===== src/rtl/imem_loader.sv =====
// Streams a program, high byte first, into the instruction memory write port and holds the CPU until DEPTH words are written.
// Optional trailing XOR checksum byte is enabled by defining IMEM_LOADER_CHECKSUM_EN.
module imem_loader #(
   parameter int ADDR_W = 4,
   parameter int DATA_W = 16,
   parameter int DEPTH  = 16
) (
   input  logic              clk,
   input  logic              rst,
   input  logic              start,
   input  logic              abort,
   input  logic [7:0]        byte_in,
   input  logic              byte_valid,
   output logic              byte_ready,
   output logic              imem_we,
   output logic [ADDR_W-1:0] imem_waddr,
   output logic [DATA_W-1:0] imem_wdata,
   output logic              cpu_hold,
   output logic              busy,
   output logic              done,
   output logic [ADDR_W:0]   word_count,
   output logic              chk_err
);

`ifdef IMEM_LOADER_CHECKSUM_EN
   typedef enum logic [2:0] {IDLE, HI, LO, WRITE, DONE, CHECK} state_t;
   logic [7:0] xor_q;
   logic       chk_err_q;
`else
   typedef enum logic [2:0] {IDLE, HI, LO, WRITE, DONE} state_t;
`endif

   localparam logic [ADDR_W-1:0] LAST_ADDR = ADDR_W'(DEPTH - 1);

   state_t              state_q;
   logic [7:0]          hi_q;
   logic                ready_q;
   logic                we_q;
   logic [ADDR_W-1:0]   waddr_q;
   logic [DATA_W-1:0]   wdata_q;
   logic                hold_q;
   logic                busy_q;
   logic                done_q;
   logic [ADDR_W:0]     count_q;

   always_ff @(posedge clk) begin
      if (rst) begin
         state_q <= IDLE;
         hi_q    <= '0;
         ready_q <= 1'b0;
         we_q    <= 1'b0;
         waddr_q <= '0;
         wdata_q <= '0;
         hold_q  <= 1'b0;
         busy_q  <= 1'b0;
         done_q  <= 1'b0;
         count_q <= '0;
`ifdef IMEM_LOADER_CHECKSUM_EN
         xor_q     <= '0;
         chk_err_q <= 1'b0;
`endif
      end else begin
         we_q <= 1'b0;
         case (state_q)
            IDLE, DONE: begin
               // start beats abort here: abort only means something inside a session
               if (start) begin
                  state_q <= HI;
                  ready_q <= 1'b1;
                  waddr_q <= '0;
                  count_q <= '0;
                  done_q  <= 1'b0;
                  hold_q  <= 1'b1;
                  busy_q  <= 1'b1;
`ifdef IMEM_LOADER_CHECKSUM_EN
                  xor_q     <= '0;
                  chk_err_q <= 1'b0;
`endif
               end
            end
            HI: begin
               if (abort) begin
                  state_q <= IDLE;
                  ready_q <= 1'b0;
                  hold_q  <= 1'b0;
                  busy_q  <= 1'b0;
                  done_q  <= 1'b0;
               end else if (byte_valid && ready_q) begin
                  hi_q    <= byte_in;
                  state_q <= LO;
`ifdef IMEM_LOADER_CHECKSUM_EN
                  xor_q <= xor_q ^ byte_in;
`endif
               end
            end
            LO: begin
               if (abort) begin
                  state_q <= IDLE;
                  ready_q <= 1'b0;
                  hold_q  <= 1'b0;
                  busy_q  <= 1'b0;
                  done_q  <= 1'b0;
               end else if (byte_valid && ready_q) begin
                  wdata_q <= {hi_q, byte_in};
                  we_q    <= 1'b1;
                  ready_q <= 1'b0;
                  state_q <= WRITE;
`ifdef IMEM_LOADER_CHECKSUM_EN
                  xor_q <= xor_q ^ byte_in;
`endif
               end
            end
            WRITE: begin
               // the strobe is already out this cycle, so an abort only redirects what follows
               count_q <= count_q + (ADDR_W+1)'(1);
               if (abort) begin
                  state_q <= IDLE;
                  hold_q  <= 1'b0;
                  busy_q  <= 1'b0;
                  done_q  <= 1'b0;
               end else if (waddr_q == LAST_ADDR) begin
`ifdef IMEM_LOADER_CHECKSUM_EN
                  state_q <= CHECK;
                  ready_q <= 1'b1;
`else
                  state_q <= DONE;
                  hold_q  <= 1'b0;
                  busy_q  <= 1'b0;
                  done_q  <= 1'b1;
`endif
               end else begin
                  waddr_q <= waddr_q + ADDR_W'(1);
                  ready_q <= 1'b1;
                  state_q <= HI;
               end
            end
`ifdef IMEM_LOADER_CHECKSUM_EN
            CHECK: begin
               if (abort) begin
                  state_q <= IDLE;
                  ready_q <= 1'b0;
                  hold_q  <= 1'b0;
                  busy_q  <= 1'b0;
                  done_q  <= 1'b0;
               end else if (byte_valid && ready_q) begin
                  chk_err_q <= (byte_in != xor_q);
                  state_q   <= DONE;
                  ready_q   <= 1'b0;
                  hold_q    <= 1'b0;
                  busy_q    <= 1'b0;
                  done_q    <= 1'b1;
               end
            end
`endif
            default: begin
               state_q <= IDLE;
               ready_q <= 1'b0;
               hold_q  <= 1'b0;
               busy_q  <= 1'b0;
            end
         endcase
      end
   end

   assign byte_ready = ready_q;
   assign imem_we    = we_q;
   assign imem_waddr = waddr_q;
   assign imem_wdata = wdata_q;
   assign cpu_hold   = hold_q;
   assign busy       = busy_q;
   assign done       = done_q;
   assign word_count = count_q;
`ifdef IMEM_LOADER_CHECKSUM_EN
   assign chk_err    = chk_err_q;
`else
   assign chk_err    = 1'b0;
`endif

endmodule


===== config.mk =====
export PLATFORM = asap7
export DESIGN_NAME = imem_loader
export DESIGN_NICKNAME = d
export VERILOG_FILES = /design/src/rtl/imem_loader.sv
export SDC_FILE = /design/constraint.sdc
export NUM_CORES = 1
export LEC_CHECK = 0
export ABC_CLOCK_PERIOD_IN_PS = 540
export BUFFER_PORTS_ARGS = -buffer_cell BUFx2_ASAP7_75t_R
export CAP_MARGIN = 40
export CORE_MARGIN = 1.5
export CORE_UTILIZATION = 60
export CORNER = WC
export DETAILED_ROUTE_END_ITERATION = 7
export PLACE_DENSITY = 0.86
export SLEW_MARGIN = 0
export SYNTH_ARGS = -nofsm -noshare
export SYNTH_HDL_FRONTEND = slang
export SYNTH_SLANG_ARGS = --single-unit

===== constraint.sdc =====
# times in ps, capacitances in fF
create_clock -name clk -period 540 [get_ports clk]
set_input_delay 27 -clock clk [delete_from_list [all_inputs] [get_ports clk]]
set_output_delay 27 -clock clk [all_outputs]
set_load 10 [all_outputs]

# ---- Word level (Yosys, flattened, before mapping)
# Index checks and enable logic that the tools add are counted.
dict set report classes {
  n_mux 29
  n_eq_ne 13
  n_reduce_logical 15
  n_addsub 2
  bitwise_logic 2
}
# operator count
set ops {}
lappend ops {{two-way mux 3 bit} 7}
lappend ops {{two-way mux 1 bit} 12}
lappend ops {{two-way mux 4 bit} 3}
lappend ops {{one-hot mux 3 bit (4 select lines)} 1}
lappend ops {{AND reduction 3 bit} 4}
lappend ops {{one-hot mux 5 bit (2 select lines)} 1}
lappend ops {{!= test 3 bit (second input constant)} 3}
lappend ops {{!= test 2 bit (second input constant)} 4}
lappend ops {{one-hot mux 4 bit (2 select lines)} 1}
lappend ops {{AND reduction 4 bit} 2}
lappend ops {{== test 3 x 2 -> 1 bit (second input constant)} 2}
lappend ops {{one-hot mux 1 bit (3 select lines)} 2}
lappend ops {{adder 5 x 1 -> 5 bit (second input constant)} 1}
lappend ops {{two-way mux 5 bit} 1}
lappend ops {{AND reduction 5 bit} 1}
lappend ops {{adder 4 x 1 -> 4 bit (second input constant)} 1}
lappend ops {{== test 4 bit (second input constant)} 1}
lappend ops {{one-hot mux 1 bit (4 select lines)} 1}
lappend ops {{OR reduction 2 bit} 2}
lappend ops {{== test 3 x 1 -> 1 bit (second input constant)} 1}
lappend ops {{== test 3 bit (second input constant)} 1}
lappend ops {{zero test 3 bit} 1}
lappend ops {{nonzero test 3 bit} 1}
lappend ops {{OR reduction 3 bit} 1}
lappend ops {{other kinds (5)} 6}
dict set report word_totals {
  regBits 40
  in_bits 13
  word_cells 70
}

# ---- Longest topological paths before layout
# Gate-level depths: netlist of the first run.
dict set report logic_depth {
  ltp_word 4
  ltp_mapped 8
}

# ---- Worst setup path after synthesis of the first run
# OpenSTA, ideal clock, no wires.
dict set report synth_path {
  kind {reg2reg}
  from {register ready_q (netlist: byte_ready)}
  to {register wdata_q[10] (netlist: imem_wdata[10])}
  setup_time_ps 27.6
  arrival_time_ps 379.1
  slack_ps 133.3
  required_ps 512.4
  path_stages_with_launch 8
  path_buffers 3
  period_less_slack_ps 406.7
  cell_sequence {DFFHQNx1 -> INVx2 -> AND2x2 -> AND3x1 -> BUFx3 -> BUFx2 -> OA211x2 -> BUFx2}
}
dict set report synth_between {
  elab_chain_len 2
}
# item line
set synth_rtl {}
lappend synth_rtl {{start: declaration} 37} ;# logic ready_q;
lappend synth_rtl {{start signal: assignment} 50} ;# ready_q <= 1'b0;
lappend synth_rtl {{start signal: assignment} 69} ;# ready_q <= 1'b1;
lappend synth_rtl {{start signal: assignment} 84} ;# ready_q <= 1'b0;
lappend synth_rtl {{logical AND 1 bit} 103} ;# end else if (byte_valid && ready_q) begin
lappend synth_rtl {{AND reduction 3 bit (no line)} -}
lappend synth_rtl {{end signal: assignment} 104} ;# wdata_q <= {hi_q, byte_in};
lappend synth_rtl {{end: declaration} 40} ;# logic [DATA_W-1:0] wdata_q;
# No other way between the ends.
# A chain may end at the register's enable or synchronous reset.

# ---- Worst setup path in the final report of the first run
dict set report layout_path {
  from {register state_q[1]}
  to {register hi_q[6]}
}
dict set report layout_between {
  elab_chain_len 2
}
# item line
set layout_rtl {}
lappend layout_rtl {{start: declaration} 35} ;# state_t state_q;
lappend layout_rtl {{start signal: assignment} 48} ;# state_q <= IDLE;
lappend layout_rtl {{start signal: assignment} 68} ;# state_q <= HI;
lappend layout_rtl {{start signal: assignment} 83} ;# state_q <= IDLE;
lappend layout_rtl {{== test 3 x 1 -> 1 bit} 64} ;# case (state_q)
lappend layout_rtl {{AND reduction 3 bit (no line)} -}
lappend layout_rtl {{end signal: assignment} 89} ;# hi_q <= byte_in;
lappend layout_rtl {{end: declaration} 36} ;# logic [7:0] hi_q;
# No other way between the ends.

==> results of run 1 <==
logic make-up after synthesis:
family | after synthesis | share of synthesized area (%)
and+or+nand+nor | 67 | 21.1
DFF | 40 | 38.9
buffers and inverters | 75 | 17.6
other | 1 | 0.146
AOI/OAI and AO/OA | 55 | 22.2
through the flow:
| stage | utilization [%] | hold slack (ps) | instances | setup WS (ps) |
|---|---|---|---|---|
| after floorplan | - | 44.0 | 238 | 133 |
| after global placement | 65.5 | 81.0 | 291 | 113 |
| after detailed placement | 65.5 | 81.0 | 291 | 104 |
| after CTS | 69.4 | 8.43 | 311 | 90.7 |
| after global routing | 69.4 | 6.07 | 311 | 76.9 |
| final | 69.4 | 11.7 | 311 | 94.8 |
worst register-to-register path: stages (launching register included):
cell and delay [ps]:
DFFHQNx1 157, INVx3 43, OR5x1 140, NAND2x1 40, OA211x2 45
final timing paths:
check | start | to | slack [ps]
min reg2reg | imem_waddr[3] | imem_waddr[3] | 99
min | rst | word_count[1] | 12
max | state_q[1] | hi_q[6] | 95
max reg2reg | state_q[1] | hi_q[6] | 95
layout make-up:
class / instances / area (µm²) / share of cell area, %
tie cells: 1 / 0.0437 / 0.133
flip-flops and latches: 40 / 11.7 / 35.5
inverters: 35 / 1.72 / 5.23
multi-input cells: 122 / 13.0 / 39.5
well taps: 50 / 1.46 / 4.43
repair buffers: 55 / 4.02 / 12.2
clock buffers: 8 / 0.991 / 3.01
placed cells by master (no fill, tap or decap), types with 2 or more instances in the layout:
master and count:
OR3x1 7, OA211x2 29, NAND2x1 21, OR2x2 10
AND3x1 7, OA21x2 4, AO21x1 7, NOR2x1 4
BUFx2 60, AND3x2 2, OAI21x1 2, AOI21x1 6
AND2x2 4, NAND2x2 2, OR5x1 4, AND4x1 2
INVx1 31, DFFHQNx1 40, AOI211x1 3
registers in the layout, indices dropped and copies added, names as in the netlist:
signal and flops:
imem_wdata 16, hi_q 8, word_count 5, imem_waddr 4, state_q 3, busy 1
byte_ready 1, done 1, imem_we 1
metal layers:
| metal | routed length [µm] | vias up | share of wire (%) | global-route usage [%] |
|---|---|---|---|---|
| M3 | 240 | 135 | 46 | 11.7 |
| M6 | 0 | 0 | 0 | 0 |
| M7 | 0 | - | 0 | 0 |
| M5 | 20 | 0 | 3.8 | 2.25 |
| M2 | 200 | 1022 | 38 | 14.7 |
| M1 | - | 810 | - | - |
| M4 | 61 | 29 | 12 | 3.26 |
repair_timing:
item / in CTS / in global routing
hold endpoints to repair: 15 / 0
gates resized for setup: 0 / 0
hold buffers: 12 / 0
power by group:
group | internal (µW) | switching (µW) | total [µW]
logic | 5.82 | 8.80 | 14.9
clock network | 25.9 | 22.3 | 48.3
registers | 69.8 | 1.40 | 71.3
==> impl_metrics.py, run 1 <==
metrics = {
    "yosys": {
        "synth.avg_cell_area_um2": 0.126,
        "synth_area_um2": 30.0,
        "async_flop_share_pct": 0,
        "synth.ff_latch_count": 40,
        "synth_area_leaders": "DFFHQNx1 39%, OA211x2 11%, BUFx3 6.1%",
        "synthCells": 238,
        "synth_top_area_share_pct": 38.9,
        "synth_flop_cell": "DFFHQNx1",
        "yosysWarnings": 1,
        "synthTopCellsByCount": "40 x DFFHQNx1, 31 x INVx1, 29 x OA211x2",
        "syn-num-nets": 251,
        "yosysSeqAreaShare_pct": 38.9,
        "yosysMostFrequentCell": "DFFHQNx1",
        "yosysTopAreaCell": "DFFHQNx1",
        "yosysUniqueCellTypes": 35,
    },
    "drt": {
        "viasPerCell": 6.42,
        "wirelength_um": 522,
        "wl_per_cell_um": 1.68,
        "first_iter_violations": 63,
        "ant_nets": 0,
        "vias": 1996,
        "firstDrtPassIters": 3,
        "drc": 0,
    },
    "critical_path": {
        "cp.arrival_ps": 504,
        "cp-start-kind": "flip-flop",
        "required_ps": 599,
        "worstRegToRegCells": 4,
        "crit_buf_inv": 1,
        "critical_path_class": "flip-flop to flip-flop",
        "path_depth": 4,
        "cpLargestDelayFamily": "simple AND/OR/NAND/NOR gates",
        "slowest_delay_ps": 157,
        "cp_max_fo": 16,
        "setup.worst_path.end_class": "flip-flop",
        "cpMaxStageDelayCell": "DFFHQNx1",
        "crit_chain": "INVx3 -> OR5x1 -> NAND2x1 -> OA211x2",
    },
    "clock_network": {
        "cts_tree": "done",
        "numClockSinks": 40,
        "cts_max_level": 2,
        "cts_setup_buffers": 0,
        "clockRootBuffer": "BUFx2",
        "cts_buffers": 5,
        "clkLatencyLatePin_ps": 80,
        "cts.reportedPaths.clkPinSlew_ps": 56,
        "cts_buffer_depth": 2,
    },
    "floorplanning": {
        "die_x_um": 10.1,
        "rows": 25,
        "core_um2": 47.4,
        "initial_core_util_pct": 63.3,
        "die-height_um": 10.1,
        "design.die.area_um2": 101,
        "io_pins": 44,
    },
    "place": {
        "io_buffers": 42,
        "place.gp.congestion": 0.509,
        "place_hpwl_um": 378,
        "placed_cell_area_um2": 31.0,
    },
    "layout": {
        "antenna_cells": 0,
        "nets": 273,
        "layout-area-overhead-vs-synth_pct": 9.73,
        "fillers": 257,
        "fin_area_um2": 32.9,
        "layout-drive-gt1-share_pct": 47.1,
    },
    "sta": {
        "period_minus_slack_ps": 445,
        "timing.fmax_mhz": 2250,
        "hold_viol_final": 0,
        "fin_skew_ps": 6.86,
        "slew_viol_final": 0,
        "maxSlewHeadroom_pct": 22.6,
        "fin_setup_tns_ps": 0,
        "setup_viol": 0,
        "min_period_over_period_pct": 82.4,
        "grt_setup_unrepaired": "false",
        "worst_pin_slew_ps": 248,
    },
    "global_routing": {
        "grt-ovfl-total": 0,
        "grt_max_degree": 30,
        "grt_pass1_wl_um": 853,
        "grt_pass1_vias": 1853,
        "grt.total_usage_pct": 6.51,
    },
    "status": {
        "outcome": "finished, final reports clean",
    },
    "hold_path": {
        "hold_path_depth": 3,
        "hold_class": "input port to flip-flop",
    },
    "power_and_ir_drop": {
        "power_leakage_uw": 0.446,
        "powerDensity_nw_per_um2": 4090,
        "p_total_uw": 134,
        "ir_worst_vdd_mv": 1.14,
    },
    "job": {
        "cap_violations": 0,
    },
}
No activity file was read; power rests on OpenSTA's default activity.
==> inputs of run 2 (changes only) <==
ABC_CLOCK_PERIOD_IN_PS = 390   (was 540)
CORE_UTILIZATION = 50   (was 60)
PLACE_DENSITY = 0.77   (was 0.86)
clock period = 390 ps   (was 540 ps; I/O delays follow)
==> run 2 against run 1 <==
  * Utilization shrank 11 points
  * Non-clock buffer count grew 11
  * Sequential share of layout area shrank 1.3 points
  * Worst hold slack lost 8.3 ps
  * First-iteration DRC count grew 25%
  * Clock power grew 44%
  * Design area grew 3.7%
  * Power grew 41%
  * Final cell count grew 5.1%
  * Wire length shrank 0.19%
  * Fmax grew 17%
  * Critical endpoint is now imem_wdata[7]
  * Largest power group unchanged
==> impl_metrics.py, run 2 (synthesis results as in run 1) <==
metrics = {
    "sta": {
        "worst_pin_slew_ps": 240,
        "grt_setup_unrepaired": "false",
        "fin_setup_tns_ps": 0,
        "setup_viol": 0,
        "min_period_over_period_pct": 97.6,
        "timing.fmax_mhz": 2630,
        "setup_slack_ps": 9.19,
        "maxSlewHeadroom_pct": 24.9,
        "fin_skew_ps": 8.26,
        "hold_viol_final": 0,
        "slew_viol_final": 0,
        "period_minus_slack_ps": 381,
    },
    "place": {
        "place.gp.congestion": 0.496,
        "place_hpwl_um": 381,
        "dp_worst_setup_slack_ps": 15.4,
        "io_buffers": 42,
        "placed_cell_area_um2": 31.9,
    },
    "critical_path": {
        "slowest_delay_ps": 123,
        "worstRegToRegCells": 4,
        "cp_max_fo": 8,
        "crit_buf_inv": 1,
        "path_depth": 4,
        "cp.arrival_ps": 458,
        "required_ps": 467,
        "cp-start-kind": "flip-flop",
        "crit_chain": "BUFx2 -> OR5x1 -> OR2x2 -> OA211x2",
        "cpLargestDelayFamily": "simple AND/OR/NAND/NOR gates",
        "setup.worst_path.end_class": "flip-flop",
        "cpMaxStageDelayCell": "DFFHQNx1",
        "critical_path_class": "flip-flop to flip-flop",
    },
    "hold_path": {
        "hold_class": "input port to flip-flop",
        "hold_path_depth": 3,
    },
    "layout": {
        "fin_area_um2": 34.1,
        "antenna_cells": 0,
        "layout_common_cells": "65 x BUFx2, 40 x DFFHQNx1, 31 x INVx1",
        "layout-drive-gt1-share_pct": 49.1,
        "largest_reg_flops": 16,
        "layout-area-overhead-vs-synth_pct": 13.8,
        "final_common_cell": "BUFx2",
        "nets": 284,
    },
    "global_routing": {
        "grt-ovfl-total": 0,
        "grt_pass1_vias": 1815,
        "grt_pass1_wl_um": 839,
        "grt_max_degree": 30,
        "grt.total_usage_pct": 5.74,
    },
    "clock_network": {
        "cts_tree": "done",
        "cts_buffer_depth": 2,
        "cts_buffers": 5,
        "clkLatencyLatePin_ps": 80,
        "cts_max_level": 2,
        "clockRootBuffer": "BUFx2",
        "cts.reportedPaths.clkPinSlew_ps": 58,
        "numClockSinks": 40,
    },
    "power_and_ir_drop": {
        "powerDensity_nw_per_um2": 5560,
        "power_leakage_uw": 0.473,
        "p_total_uw": 190,
        "ir_worst_vdd_mv": 1.53,
    },
    "drt": {
        "firstDrtPassIters": 4,
        "viasPerCell": 6.03,
        "drc": 0,
        "first_iter_violations": 79,
        "wl_per_cell_um": 1.59,
        "vias": 1973,
        "wirelength_um": 521,
        "wl_m3_um": 221,
        "ant_nets": 0,
        "wl_m4_um": 50,
        "m2_length_um": 221,
    },
    "floorplanning": {
        "die-height_um": 10.7,
        "die_x_um": 10.7,
        "design.die.area_um2": 115,
        "core_um2": 58.4,
        "rows": 28,
        "io_pins": 44,
        "initial_core_util_pct": 51.3,
    },
    "status": {
        "outcome": "finished, final reports clean",
    },
    "job": {
        "cap_violations": 0,
    },
}
-- run 2: worst paths after layout --
path | from | end | slack, ps
min | rst | word_count[4] | 3
max | state_q[1] | imem_wdata[7] | 9
max reg2reg | state_q[1] | imem_wdata[7] | 9
min reg2reg | imem_waddr[3] | imem_waddr[3] | 95
-- run 2: final cells by class --
type | instances | area (µm²)
fillers | 305 | 24.3
multi-input cells | 122 | 13.0
flip-flops and latches | 40 | 11.7
repair buffers | 66 | 5.04
inverters | 35 | 1.74
well taps | 56 | 1.63
clock buffers | 7 | 1.01
tie cells | 1 | 0.0437
-- run 2: through the flow --
step | hold WS, ps | util [%] | std cells
final | 3.42 | 58.4 | 327
after global routing | 1.79 | 58.4 | 327
after CTS | 3.65 | 57.9 | 324
after detailed placement | 74.1 | 54.7 | 305
after global placement | 73.9 | 54.7 | 305
after floorplan | 36.5 | - | 238
-- run 2: timing repair --
| action | CTS | global route |
|---|---|---|
| endpoints found under the hold margin | 15 | 0 |
| gates resized for setup | 0 | 1 |
| endpoints found under the setup margin | 0 | 2 |
| setup buffers | 0 | 3 |
| hold buffers | 12 | 0 |
-- run 2: metal layers --
metal	global-route usage [%]	part of all wire, %
M7	0	0
M6	0	0
M5	2.21	5.2
M4	2.71	9.6
M3	9.85	42
M2	13.5	42
-- run 2: worst register-to-register path, stage by stage (launching register included) --
cell and delay, ps:
DFFHQNx1 123, BUFx2 55, OR5x1 95, OR2x2 52, OA211x2 52
-- run 2: power by group --
part / total (µW) / internal (µW) / switching [µW] / leakage (µW)
logic: 22.7 / 8.97 / 13.3 / 0.353
clock network: 69.4 / 38.8 / 30.6 / 0.0189
registers: 97.7 / 96.6 / 1.05 / 0.101
total: 190 / 144 / 45.0 / 0.473
